===== config.mk =====
export PLATFORM = ihp-sg13g2
export DESIGN_NAME = button_input_conditioner
export DESIGN_NICKNAME = d
export VERILOG_FILES = /design/src/rtl/button_input_conditioner.sv
export SDC_FILE = /design/constraint.sdc
export NUM_CORES = 1
export LEC_CHECK = 0
export ABC_AREA = 1
export BUFFER_PORTS_ARGS = -buffer_cell sg13g2_buf_4
export CORE_MARGIN = 20
export CORE_UTILIZATION = 45
export DETAILED_ROUTE_END_ITERATION = 8
export PLACE_DENSITY_LB_ADDON = 0.25
export SETUP_SLACK_MARGIN = 0.05
export SLEW_MARGIN = 20
export SYNTH_ARGS = -nofsm -noshare
export SYNTH_HDL_FRONTEND = slang
export SYNTH_SLANG_ARGS = --single-unit

===== constraint.sdc =====
create_clock -name clock -period 3.1 [get_ports clock]
set_input_delay 0.62 -clock clock [delete_from_list [all_inputs] [get_ports clock]]
set_output_delay 0.62 -clock clock [all_outputs]
set_load 0.05 [all_outputs]

===== src/rtl/button_input_conditioner.sv =====
// rtl/button_input_conditioner.sv - synchronise, debounce and edge-detect devboard push buttons
//
// Conditions the inverted-and-corrected push-button pins before they reach the
// core's port E input word. Each button is handled independently:
// synchroniser chain -> debounce counter -> registered level, press/release
// pulses and a sticky press flag that the core can clear.
//
// Ports:
//   clock           system clock, rising edge
//   reset           asynchronous, active-high reset
//   buttonRaw       active-high button levels, asynchronous to clock
//   eventClear      per-bit request to clear the sticky press flag
//   buttonStable    debounced button level
//   buttonPressed   one-cycle pulse on a debounced 0->1 change
//   buttonReleased  one-cycle pulse on a debounced 1->0 change
//   pressSticky     set by a press, held until cleared
//   portWord        [7:0]=buttonStable, [15:8]=pressSticky, [31:16]=0

module button_input_conditioner #(
    parameter int NUM_BUTTONS     = 4,
    parameter int SYNC_STAGES     = 2,
    parameter int DEBOUNCE_CYCLES = 500000
) (
    input  logic                   clock,
    input  logic                   reset,
    input  logic [NUM_BUTTONS-1:0] buttonRaw,
    input  logic [NUM_BUTTONS-1:0] eventClear,
    output logic [NUM_BUTTONS-1:0] buttonStable,
    output logic [NUM_BUTTONS-1:0] buttonPressed,
    output logic [NUM_BUTTONS-1:0] buttonReleased,
    output logic [NUM_BUTTONS-1:0] pressSticky,
    output logic [31:0]            portWord
);

    localparam int              CW       = $clog2(DEBOUNCE_CYCLES + 1);
    localparam logic [CW-1:0]   CNT_LAST = CW'(DEBOUNCE_CYCLES - 1);

    logic [NUM_BUTTONS-1:0] sync_q [SYNC_STAGES];
    logic [CW-1:0]          count_q [NUM_BUTTONS];
    logic [NUM_BUTTONS-1:0] synced;
    logic [NUM_BUTTONS-1:0] accept;

    assign synced = sync_q[SYNC_STAGES-1];

    // Synchroniser chain; stage 0 samples the raw asynchronous pins.
    always_ff @(posedge clock or posedge reset) begin
        if (reset) begin
            for (int s = 0; s < SYNC_STAGES; s++) begin
                sync_q[s] <= '0;
            end
        end else begin
            sync_q[0] <= buttonRaw;
            for (int s = 1; s < SYNC_STAGES; s++) begin
                sync_q[s] <= sync_q[s-1];
            end
        end
    end

    // A change is accepted on the edge where the disagreement has persisted
    // for DEBOUNCE_CYCLES consecutive edges (counter already at the last value).
    always_comb begin
        accept = '0;
        for (int b = 0; b < NUM_BUTTONS; b++) begin
            accept[b] = (synced[b] != buttonStable[b]) && (count_q[b] == CNT_LAST);
        end
    end

    // Any agreement restarts the count, so a glitch shorter than the window is
    // dropped; acceptance also restarts it, so the counter never wraps.
    always_ff @(posedge clock or posedge reset) begin
        if (reset) begin
            for (int b = 0; b < NUM_BUTTONS; b++) begin
                count_q[b] <= '0;
            end
        end else begin
            for (int b = 0; b < NUM_BUTTONS; b++) begin
                if ((synced[b] == buttonStable[b]) || accept[b]) begin
                    count_q[b] <= '0;
                end else begin
                    count_q[b] <= count_q[b] + CW'(1);
                end
            end
        end
    end

    // Level, pulses and sticky flag all update on the accepting edge, so the
    // pulse coincides with the first cycle the new level is visible.
    // A press accepted on the same edge as a clear wins.
    always_ff @(posedge clock or posedge reset) begin
        if (reset) begin
            buttonStable   <= '0;
            buttonPressed  <= '0;
            buttonReleased <= '0;
            pressSticky    <= '0;
        end else begin
            buttonStable   <= (buttonStable & ~accept) | (synced & accept);
            buttonPressed  <= accept & synced;
            buttonReleased <= accept & ~synced;
            pressSticky    <= (pressSticky & ~eventClear) | (accept & synced);
        end
    end

    always_comb begin
        portWord                    = '0;
        portWord[NUM_BUTTONS-1:0]   = buttonStable;
        portWord[8 +: NUM_BUTTONS]  = pressSticky;
    end

endmodule

== After elaboration in Yosys (flattened, before gate mapping) ==
Index checks and enable logic that the tools add are counted.
Storage, ports and cells
  bits in registers: 100
  bits of input ports: 10
  logic and storage cells: 47
Operators by class
  $add $sub $neg: 4
  equality and inequality tests: 12
  mux-type cells: 4
  bitwise operators: 9
  reduce and logical (&&, ||, !) cells: 8
Operator list (count)
  $add 19x1->19 const B: 4
  $eq 19x19->1 const B: 4
  $mux 19: 4
  $and 4x4->4: 4
  $not 4->4: 3
  $or 4x4->4: 2
  $eq 1x1->1: 4
  $logic_and 1x1->1: 4
  $logic_or 1x1->1: 4
  $ne 1x1->1: 4

== Logic depth before layout (Yosys ltp) ==
Gate-level depths: netlist (run 1).
  depth in word-level cells: 5
  depth in mapped cells: 17
  gate-level depth less buffers: 17

== Worst setup path before layout (run 1) ==
Ideal clock, no wire load.
  path type: reg2reg
  start: reg count_q[38] in the netlist's numbering
  end: reg count_q[55] in the netlist's numbering
  data arrival time: 1.390 ns
  required time: 2.984 ns
  path slack: 1.594 ns
  cell stages (with the launch flop): 10
  buffers on the path: 0
  period minus slack after synthesis: 1.506 ns
  path through: dfrbpq_1 > nand3_1 > nor3_2 > nand4_1 > nor3_2 > nand4_1 > nor3_2 > nand2_1 > a21oi_1 > and2_1
On the way
  longest elaborated chain between the ends: 4
  elaborated cells between the ends (all ways): 5
  classes of those cells: add/sub (1); eq/ne (1); mux (1); reduce/logical (2)
RTL lines
  start, declared: RTL line 39  | logic [CW-1:0] count_q [NUM_BUTTONS];
  start signal, assigned by index: RTL line 80  | count_q[b] <= count_q[b] + CW'(1);
  branches (longest 3 deep; another with $add 19x1->19)
  $mux 19 *: RTL line 77  | if ((synced[b] == buttonStable[b]) || accept[b]) begin
Every way passes the cells marked *.

== Worst setup path after layout (run 1) ==
Ends and elaborated chain as after synthesis.

==> metrics.md, run 1 <==
| Metric | Value |
|---|---|
| Top cells by area, synth | `dfrbpq_1 60%, nor2_1 8.2%, nor3_1 6.5%, inv_1 5.0%, nand2_1 3.7%` |
| Post-route antenna net violation count | `0` |
| Largest family of logic cells by synthesized area | `simple AND/OR/NAND/NOR gates` |
| Reg2reg start | `count_q[38]$_DFF_PP0_` |
| Setup CP Type | `register to register` |
| Synth top area share | `0.604` |
| Core area | `17200 um^2` |
| 1st-iter DRT viols | `107` |
| Crit. Startpoint | `count_q[38]$_DFF_PP0_` |
| Synthesized area per cell | `16.2 um^2` |
| Reg clk slew, reported paths | `0.04 ns` |
| Min Tclk post-route | `1.81 ns` |
| Hpwl dp | `9.05 mm` |
| Total global routing overflow | `0` |
| HP Class | `register to register` |
| Via count | `3153` |
| Cell variety after synth | `22` |
| # nets final | `570` |
| Worst path max stage delay | `0.23 ns` |
| Cts repair resizes | `0` |
| WL/cell | `20.6 um` |
| Crit Path Max Fanout | `6` |
| Clock latency on the worst-skew pair | `0.34 ns` |
| Vias/cell | `5.53` |
| Sink Count | `100` |
| Most frequent cells after synthesis | `100 x dfrbpq_1, 92 x nor2_1, 75 x inv_1` |
| Hold slack | `0.194 ns` |
| Max_slew headroom | `0.901` |
| CTS Buf Count | `17` |
| RSZ-0062 raised after global routing | `no` |
| # hold bufs at CTS | `0` |
| Clock tree buffer depth | `2` |
| FF+latch count, synth | `100` |
| CP most frequent cell | `nor3_2` |
| Post-Syn Instances | `499` |
| Tap cells | `0` |
| Period utilisation layout | `0.582` |
| Critical path arrival | `2.04 ns` |
| Largest net degree at the start of global routing | `17` |
| Placed cell areas | `8650 um^2` |
| Leakage | `0.552 uW` |
| Simple-gate portion of the synthesized area | `0.289` |
| Area of the mapped netlist | `8100 um^2` |
| Area leader, netlist | `dfrbpq_1` |
| Worst path cell trace | `nand3_1, nor3_2, nand4_1, nor3_2, nand4_1, nor3_2, nand2_1, a21oi_1, and2_1` |
| Starting density of the core | `0.471` |
| Max Slew Vio Count | `0` |
| Status | `finished, violations left` |
| Synth warn | `1` |
| Worst vdd ir | `2640 uV` |
| Port bufs | `33` |
| Root buffer selected by CTS | `buf_4` |
| Crit-path slowest cell | `nand4_1` |
| Layout area overhead | `12.4%` |
| Fmax | `554 MHz` |
| PD cells | `281 nW/um^2` |
| Post-synthesis compound-gate area fraction | `0.0157` |
| Most common cell in the netlist | `dfrbpq_1` |
| Filler cell count | `946` |
| Worst slew pin tran | `0.248 ns` |
| Setup TNS | `0 ns` |
| Total track usage | `0.0542` |
| IO Pins | `58` |
| Pins over their fanout limit | `1` |
| Die Height | `174 um` |
| Post-Layout Inst Area | `9110 um^2` |
| Top_reg_cell synth | `dfrbpq_1` |
| WP data required | `3.33 ns` |
| XOR/XNOR Fraction of Synth Area | `0.00716` |
| First-pass GRT wire length | `19.2 mm` |
| Post-synthesis mux area share | `0` |
| Fin Clk Skew | `0.00580 ns` |
| # Post-CTS Setup Buffers | `0` |
| Drt pass-1 iters | `4` |
| Initial antenna violation count | `0` |
| Critical Path Source Type | `register` |
| Crit end category | `register` |
| Final hold vios | `0` |
| Ratio of cells with drive above 1 in the final layout | `0.119` |
| Setup violators final | `0` |
| Number of H-tree levels | `4` |
| RePlAce Congestion | `0.544` |
| Maxcap violations | `0` |
| DRC Markers | `0` |
| Vias in the first global route | `3205` |
| Worst Hold Launch | `sync_q[6]$_DFF_PP0_` |
| Die Area | `30300 um^2` |
| FP Rows | `34` |
| Pwr Total | `2560 uW` |
| Violated checks | `fanout limit` |
| Die width | `174 um` |
| Final wirelength | `11.7 mm` |
| Sequential area share after synthesis | `0.604` |
| CTS tree | `built` |
| Antenna Cells | `0` |
[per-stage QoR]
stage	util	std cells	setup slack (ns)
2_1_floorplan	-	522	0.550
3_3_place_gp	0.503	541	1.36
3_5_place_dp	0.503	541	1.32
4_1_cts	0.529	570	1.30
5_1_grt	0.529	570	1.08
6_report	0.529	570	1.29
[flip-flops by register name, indices dropped and copies added (netlist names)]
signal and cells:
count_q 76, buttonPressed 4, buttonReleased 4, buttonStable 4, pressSticky 4, sync_q 4, synced 4
[path summary, 6_finish.rpt]
check | endpoint | cells past startpoint | slack (ns)
worst min register to register | synced[2]$_DFF_PP0_ | 0 | 0.19
worst min-delay path | synced[2]$_DFF_PP0_ | 0 | 0.19
worst max-delay path | count_q[55]$_DFF_PP0_ | 9 | 1.29
worst max register to register | count_q[55]$_DFF_PP0_ | 9 | 1.29
max in group asynchronous | count_q[6]$_DFF_PP0_ | 5 | 1.77
min in group asynchronous | buttonPressed[2]$_DFF_PP0_ | 2 | 0.60
[cells in the final DEF, fill, tap and decap left out, drive strengths merged]
cell type | synthesis | routed
buf | 36 | 72
inv | 75 | 87
nor4 | 8 | 8
o21ai | 6 | 6
a21oi | 8 | 8
xor2 | 4 | 4
nand2 | 42 | 42
and2 | 7 | 7
nor2b | 17 | 17
nand4 | 12 | 12
nor3 | 68 | 68
nand2b | 9 | 9
nand3 | 9 | 9
nand3b | 2 | 2
nor2 | 93 | 93
dfrbpq | 100 | 100
and3 | 2 | 2
tielo | 1 | 24
[layer usage]
metal / track usage / up-vias / routed length (um)
Metal1: - / 1742 / -
Metal2: 0.141 / 1387 / 6590
Metal3: 0.0828 / 24 / 5070
Metal4: 0 / 0 / 70
Metal5: 0 / - / 0
[final cells by class]
cell class                 instances  area, um^2  area share
multi-input combinational        287        2530       0.278
clock inverter                    12        65.3     0.00717
sequential                       100        4900       0.538
tie                               24         174      0.0191
clock buffer                      17         392      0.0430
inverter                          75         408      0.0448
timing repair buffer              55         640      0.0703
[power breakdown]
group | switching (uW) | internal (uW)
Clock | 318 | 402
Sequential | 6.37 | 1750
Combinational | 62.3 | 18.0
Total | 387 | 2170
[kinds of logic (layout without fill, tap and decap cells)]
family	count (synthesis)	after routing
and+or+nand+nor	269	269
xor gates and xnor gates	4	4
AOI/OAI and AO/OA	14	14
DFF	100	100
other	1	24
buffers and inverters	111	159
[worst max-delay path: cells and delay by family, from the launching register on]
family | cells | cell delay [ns]
AND/OR/NAND/NOR | 8 | 1.38
flip-flops | 1 | 0.22
AO/OA/AOI/OAI | 1 | 0.09
No activity file was read; power rests on OpenSTA's default activity.
==> inputs of run 2 (changes only) <==
Settings changed: ABC_AREA 1 to 0.
Clock period 3.1 ns to 1.9 ns, I/O delays scaled along.
==> run 2 against run 1 <==
Against the previous run:
- the run still ends with fanout limit unresolved
- non-clock buffer count rose by 5
- clock power grew to 2.6 times the previous value
- register-to-register slack worse by 0.85 ns
- worst setup slack worse by 0.85 ns
- critical path type unchanged
- highest routed layer unchanged
==> metrics.md, run 2 <==
| Metric | Value |
|---|---|
| Post-Syn Instances | `482` |
| Reg2reg start | `count_q[19]$_DFF_PP0_` |
| Crit end category | `register` |
| WP depth | `6` |
| Drt pass-1 iters | `4` |
| Fin Clk Skew | `0.00576 ns` |
| Area of the multi-input gates | `3190 um^2` |
| 1st-iter DRT viols | `102` |
| Root buffer selected by CTS | `buf_8` |
| Cts repair resizes | `0` |
| Logic pwr share | `0.027` |
| Total track usage | `0.0544` |
| Die Area | `32400 um^2` |
| Max_slew headroom | `0.845` |
| Sequential area share after synthesis | `0.556` |
| Status | `finished, violations left` |
| Area leader, netlist | `dfrbpq_1` |
| Pins over their fanout limit | `1` |
| Hpwl dp | `9.05 mm` |
| FF+latch count, synth | `100` |
| Setup CP Type | `register to register` |
| Metal4 WL | `55 um` |
| Critical Path Source Type | `register` |
| Initial antenna violation count | `0` |
| Critical path arrival | `1.63 ns` |
| Final wirelength | `12.1 mm` |
| Final cell count without fillers | `540` |
| Crit-path slowest cell | `nand4_1` |
| Worst path cell trace | `and4_1, and3_1, nand4_1, nand2_2, buf_1, nor2_1` |
| HP Class | `input pin to register` |
| Clock tree buffer depth | `2` |
| Setup TNS | `0 ns` |
| Layout area overhead | `12.1%` |
| Internal Pwr Total | `4180 uW` |
| Die Height | `180 um` |
| CTS Buf Count | `17` |
| CTS tree | `built` |
| RSZ-0062 raised after global routing | `no` |
| Ratio of cells with drive above 1 in the final layout | `0.137` |
| Most common cell in the netlist | `dfrbpq_1` |
| Area of the mapped netlist | `8810 um^2` |
| Period utilisation layout | `0.767` |
| WL Metal3 | `5.68 mm` |
| First-pass GRT wire length | `20.3 mm` |
| Synth warn | `1` |
| Last element of the critical path | `count_q[37]$_DFF_PP0_` |
| Worst path buffer plus inverter count | `1` |
| Maxcap violations | `0` |
| Post-route antenna net violation count | `0` |
| Top_reg_cell synth | `dfrbpq_1` |
| WP data required | `2.07 ns` |
| PD cells | `498 nW/um^2` |
| # hold bufs at CTS | `0` |
| DRC Markers | `0` |
| Hold slack | `0.174 ns` |
| # nets final | `540` |
| Worst path max stage delay | `0.31 ns` |
| Vias in the first global route | `3388` |
| Top cells by area, synth | `dfrbpq_1 56%, xnor2_1 7.1%, nor2_1 6.3%, xor2_1 4.8%, buf_1 2.9%` |
| Register Area | `4900 um^2` |
| Crit path max-delay family | `simple AND/OR/NAND/NOR gates` |
| Worst vdd ir | `4650 uV` |
| Fmax | `686 MHz` |
| # Post-CTS Setup Buffers | `0` |
| Highest routed layer | `Metal4` |
| Cell variety after synth | `31` |
| Sink Count | `100` |
| Via count | `3094` |
| Total global routing overflow | `0` |
| Min Tclk post-route | `1.46 ns` |
| Cell Count Post-Placement | `511` |
| Antenna Cells | `0` |
| Leakage | `0.630 uW` |
| Largest register FFs | `76` |
| WL/cell | `22.4 um` |
| Reg2reg setup slack | `0.44 ns` |
| Core area | `19000 um^2` |
| Setup violators final | `0` |
| Filler cell count | `1031` |
| Biggest register | `count_q` |
| RePlAce Congestion | `0.530` |
| Metal2 Wirelength | `6.35 mm` |
| Most frequent cells in the layout | `100 x dfrbpq_1, 77 x nor2_1, 43 x xnor2_1` |
| Die width | `180 um` |
| R2R depth | `6` |
| Most frequent cells after synthesis | `100 x dfrbpq_1, 77 x nor2_1, 43 x xnor2_1` |
| Max Slew Vio Count | `0` |
| Worst slew pin tran | `0.389 ns` |
| Crit. Startpoint | `count_q[19]$_DFF_PP0_` |
| IO Pins | `58` |
| FP Rows | `36` |
| NetSw | `735 uW` |
| Clock latency on the worst-skew pair | `0.29 ns` |
| Reg2reg end | `count_q[37]$_DFF_PP0_` |
| Vias/cell | `5.73` |
| Port bufs | `33` |
| Switching Fraction | `0.149` |
| Reg clk slew, reported paths | `0.03 ns` |
| Tap cells | `0` |
| Starting density of the core | `0.464` |
| Commonest non-fill, non-tap cell in the layout | `dfrbpq_1` |
| Violated checks | `fanout limit` |
| Seq pwr share | `0.588` |
| Crit Path Max Fanout | `8` |
| Synthesized area per cell | `18.3 um^2` |
| Number of H-tree levels | `4` |
| Final hold vios | `0` |
| Final core occ | `0.520` |
| Largest net degree at the start of global routing | `17` |
| Synth top area share | `0.556` |
| Clock share of power | `0.385` |
==> run 2: cell types whose count changed in the layout (fill, tap and decap cells not counted), moves of 15 or more <==
cell | previous run | this run
buf_16 | 0 | 16
inv_1 | 87 | 32
buf_8 | 16 | 1
xor2_1 | 4 | 29
nand3_1 | 9 | 24
nand2_1 | 41 | 22
nor3_1 | 58 | 15
xnor2_1 | 0 | 43
nor2_1 | 92 | 77
==> run 2: power by group through the flow <==
stage	clock [uW]	sequential [uW]	combinational (uW)
floorplan	0	2910	131
global placement	0	2920	132
detailed placement	0	2920	134
CTS	1930	2890	135
global route	2010	2890	149
finish	1890	2890	135
==> run 2: through the flow <==
stage | total power (uW) | setup slack [ns] | area [um^2]
finish | 4920 | 0.443 | 9880
detailed placement | 3050 | 0.450 | 9060
floorplan | 3040 | 0.438 | 8980
global placement | 3050 | 0.472 | 9060
global route | 5050 | 0.307 | 9880
CTS | 4960 | 0.432 | 9880
==> run 2: worst min path at each step <==
stage                     cells past startpoint           startpoint             endpoint
final                                         1         buttonRaw[1]  sync_q[5]$_DFF_PP0_
after global routing                          1         buttonRaw[1]  sync_q[5]$_DFF_PP0_
after CTS                                     1         buttonRaw[1]  sync_q[5]$_DFF_PP0_
after detailed placement                      0  sync_q[6]$_DFF_PP0_  synced[2]$_DFF_PP0_
after global placement                        0  sync_q[5]$_DFF_PP0_  synced[1]$_DFF_PP0_
after floorplan                               0  sync_q[4]$_DFF_PP0_  synced[0]$_DFF_PP0_
==> run 2: layout make-up <==
cell class / instances / share of cell area
sequential: 100 / 0.496
multi-input combinational: 306 / 0.323
clock buffer: 17 / 0.0758
timing repair buffer: 60 / 0.0691
tie: 24 / 0.0176
inverter: 21 / 0.0118
clock inverter: 12 / 0.00661
==> run 2: cell families after synthesis <==
group	after synthesis	synth area share
AOI/OAI and AO/OA	11	0.0113
xor gates and xnor gates	72	0.119
buffers and inverters	75	0.0807
DFF	100	0.556
muxes	4	0.00844
other	1	0.000824
and+or+nand+nor	219	0.224
==> run 2: worst register-to-register path: stages (launching register included) <==
cell and delay (ns):
dfrbpq_1 0.22, and4_1 0.22, and3_1 0.19, nand4_1 0.31
nand2_2 0.13, buf_1 0.19, nor2_1 0.07
==> run 2: routing by layer <==
metal,track usage,vias up
Metal1,-,1698
Metal2,0.130,1378
Metal3,0.0914,18
Metal4,0,0
Metal5,0,-
==> inputs of run 3 (changes only) <==
Settings changed: ABC_AREA 0 to 1.
Clock period 1.9 ns to 1.3 ns, I/O delays scaled along.
==> run 3 against run 2 <==
Against the previous run:
- sequential share of layout area decreased by 2.7 points
- largest cell class unchanged
- the run ends with fanout limit, setup timing unresolved
- design area increased by 6.0%
- maximum frequency decreased by 2.2%
- critical path type unchanged
==> metrics.md, run 3 (synthesis results as in run 1) <==
| Metric | Value |
|---|---|
| Max Slew Vio Count | `0` |
| Worst slew pin tran | `0.228 ns` |
| Post-route antenna net violation count | `0` |
| Root buffer selected by CTS | `buf_4` |
| Worst vdd ir | `9890 uV` |
| Die width | `174 um` |
| Antenna Cells | `0` |
| Drt pass-1 iters | `4` |
| Final hold vios | `0` |
| PD cells | `591 nW/um^2` |
| Initial antenna violation count | `0` |
| Via count | `3545` |
| RSZ-0062 raised after global routing | `yes` |
| Worst path max stage delay | `0.19 ns` |
| Worst Hold Launch | `eventClear[3]` |
| IO Pins | `58` |
| WP data required | `1.52 ns` |
| # nets final | `687` |
| Tap cells | `0` |
| Status | `finished, violations left` |
| 1st-iter DRT viols | `138` |
| Leakage | `0.476 uW` |
| Starting density of the core | `0.471` |
| Pins over their fanout limit | `1` |
| Reg2reg start | `count_q[0]$_DFF_PP0_` |
| Layout area overhead | `29.1%` |
| Critical Path Source Type | `register` |
| Period utilisation layout | `1.15` |
| Filler cell count | `917` |
| Clock tree buffer depth | `2` |
| Setup TNS | `-2.50 ns` |
| Maxcap violations | `0` |
| CTS Buf Count | `17` |
| Port bufs | `33` |
| CTS tree | `built` |
| Core area | `17200 um^2` |
| Critical path arrival | `1.71 ns` |
| Total track usage | `0.0611` |
| Area of the multi-input gates | `2830 um^2` |
| Reg clk slew, reported paths | `0.04 ns` |
| Setup violators final | `24` |
| Crit. Startpoint | `count_q[0]$_DFF_PP0_` |
| Vias in the first global route | `3804` |
| DRC Markers | `0` |
| Final wirelength | `13.0 mm` |
| Die Area | `30300 um^2` |
| Setup slack after layout | `-0.190 ns` |
| Total global routing overflow | `0` |
| Largest net degree at the start of global routing | `17` |
| Max_slew headroom | `0.909` |
| Vias/cell | `5.14` |
| Number of H-tree levels | `4` |
| Fmax | `671 MHz` |
| Commonest non-fill, non-tap cell in the layout | `buf_1` |
| Sink Count | `100` |
| First-pass GRT wire length | `22.1 mm` |
| RePlAce Congestion | `0.557` |
| Crit-path slowest cell | `dfrbpq_2` |
| Pwr Total | `6180 uW` |
| Register Area | `4910 um^2` |
| CP most frequent cell | `nand2_2` |
| Fin Clk Skew | `0.00454 ns` |
| Clock latency on the worst-skew pair | `0.34 ns` |
| FP Rows | `34` |
| Ratio of cells with drive above 1 in the final layout | `0.249` |
| Violated checks | `fanout limit, setup timing` |
| Worst path cell trace | `nand2_2, nor2b_2, nand2_2, nor2b_2, nand2_2, nor2b_2, nand2_2, nor2b_2, nand2_2, nor2_2, nand2_2, nor3_2, nand3_1, buf_1, nand2_1, a21oi_1` |
| Min Tclk post-route | `1.49 ns` |
| Crit end category | `register` |
| Largest register FFs | `76` |
| Reg2reg setup slack | `-0.19 ns` |
| Die Height | `174 um` |
| Biggest register | `count_q` |
| Crit Path Max Fanout | `4` |
| Hpwl dp | `9.12 mm` |
| WL/cell | `18.9 um` |
| Most frequent cells in the layout | `112 x buf_1, 93 x dfrbpq_1, 74 x inv_1` |
| Setup CP Type | `register to register` |
| HP Class | `input pin to register` |
-- run 3: cell count changes in the layout (fill, tap and decap cells not counted), sizes merged, moves of 6 or more --
cell | previous run | this run
nor3 | 16 | 68
buf | 77 | 188
inv | 33 | 87
and4 | 6 | 0
nand2 | 25 | 42
nor2b | 1 | 17
xnor2 | 43 | 0
xor2 | 29 | 4
nand4 | 19 | 12
nand3 | 24 | 9
-- run 3: worst max-delay path: cells and delay by family, from the launching register on --
kind	cells	cell delay (ns)
and+or+nand+nor	14	1.05
DFF	1	0.19
AOI/OAI and AO/OA	1	0.03
buffers and inverters	1	0.10
-- run 3: stage by stage --
step	hold WS (ns)	setup slack (ns)	instance area, um^2	utilization	std cells
finish	0.126	-0.190	10500	0.608	690
global route	0.101	-0.345	10500	0.608	690
CTS	0.00314	-0.118	10300	0.599	704
detailed placement	0.185	-0.161	9170	0.533	602
global placement	0.185	-0.124	9170	0.533	602
floorplan	0.184	-0.202	8320	-	522
-- run 3: where the power goes --
part / internal (uW) / switching, uW / total, uW
combinational: 73.4 / 165 / 239
clock: 982 / 763 / 1750
sequential: 4190 / 11.2 / 4200
total: 5240 / 940 / 6180
-- run 3: final timing paths --
path | endpoint | cells after the start
max in group asynchronous | count_q[75]$_DFF_PP0_ | 4
worst max-delay path | count_q[17]$_DFF_PP0_ | 16
worst max register to register | count_q[17]$_DFF_PP0_ | 16
worst min-delay path | pressSticky[3]$_DFF_PP0_ | 3
min in group asynchronous | count_q[12]$_DFF_PP0_ | 3
worst min register to register | synced[2]$_DFF_PP0_ | 0
-- run 3: final cells by class --
| class | count | share of cell area |
|---|---|---|
| clock buffers | 20 | 0.0395 |
| clock inverters | 12 | 0.00624 |
| inverters | 75 | 0.0416 |
| multi-input cells | 287 | 0.270 |
| flip-flops and latches | 100 | 0.469 |
| tie cells | 24 | 0.0166 |
| repair buffers | 172 | 0.157 |
-- run 3: per-layer routing --
metal | share of wire | routed length, um | vias up | track usage
Metal1 | - | - | 1982 | -
Metal2 | 0.56 | 7330 | 1546 | 0.154
Metal3 | 0.43 | 5620 | 17 | 0.0937
Metal4 | 0.0050 | 65 | 0 | 0.00473
Metal5 | 0 | 0 | - | 0
-- run 3: repair_timing --
item                                    4_1_cts  5_1_grt
endpoints found under the setup margin       22       67
setup buffers                                93       24
pin swaps                                    20       22
hold endpoints to repair                      3        1
hold buffers                                  3        1
resized for setup                            34       52
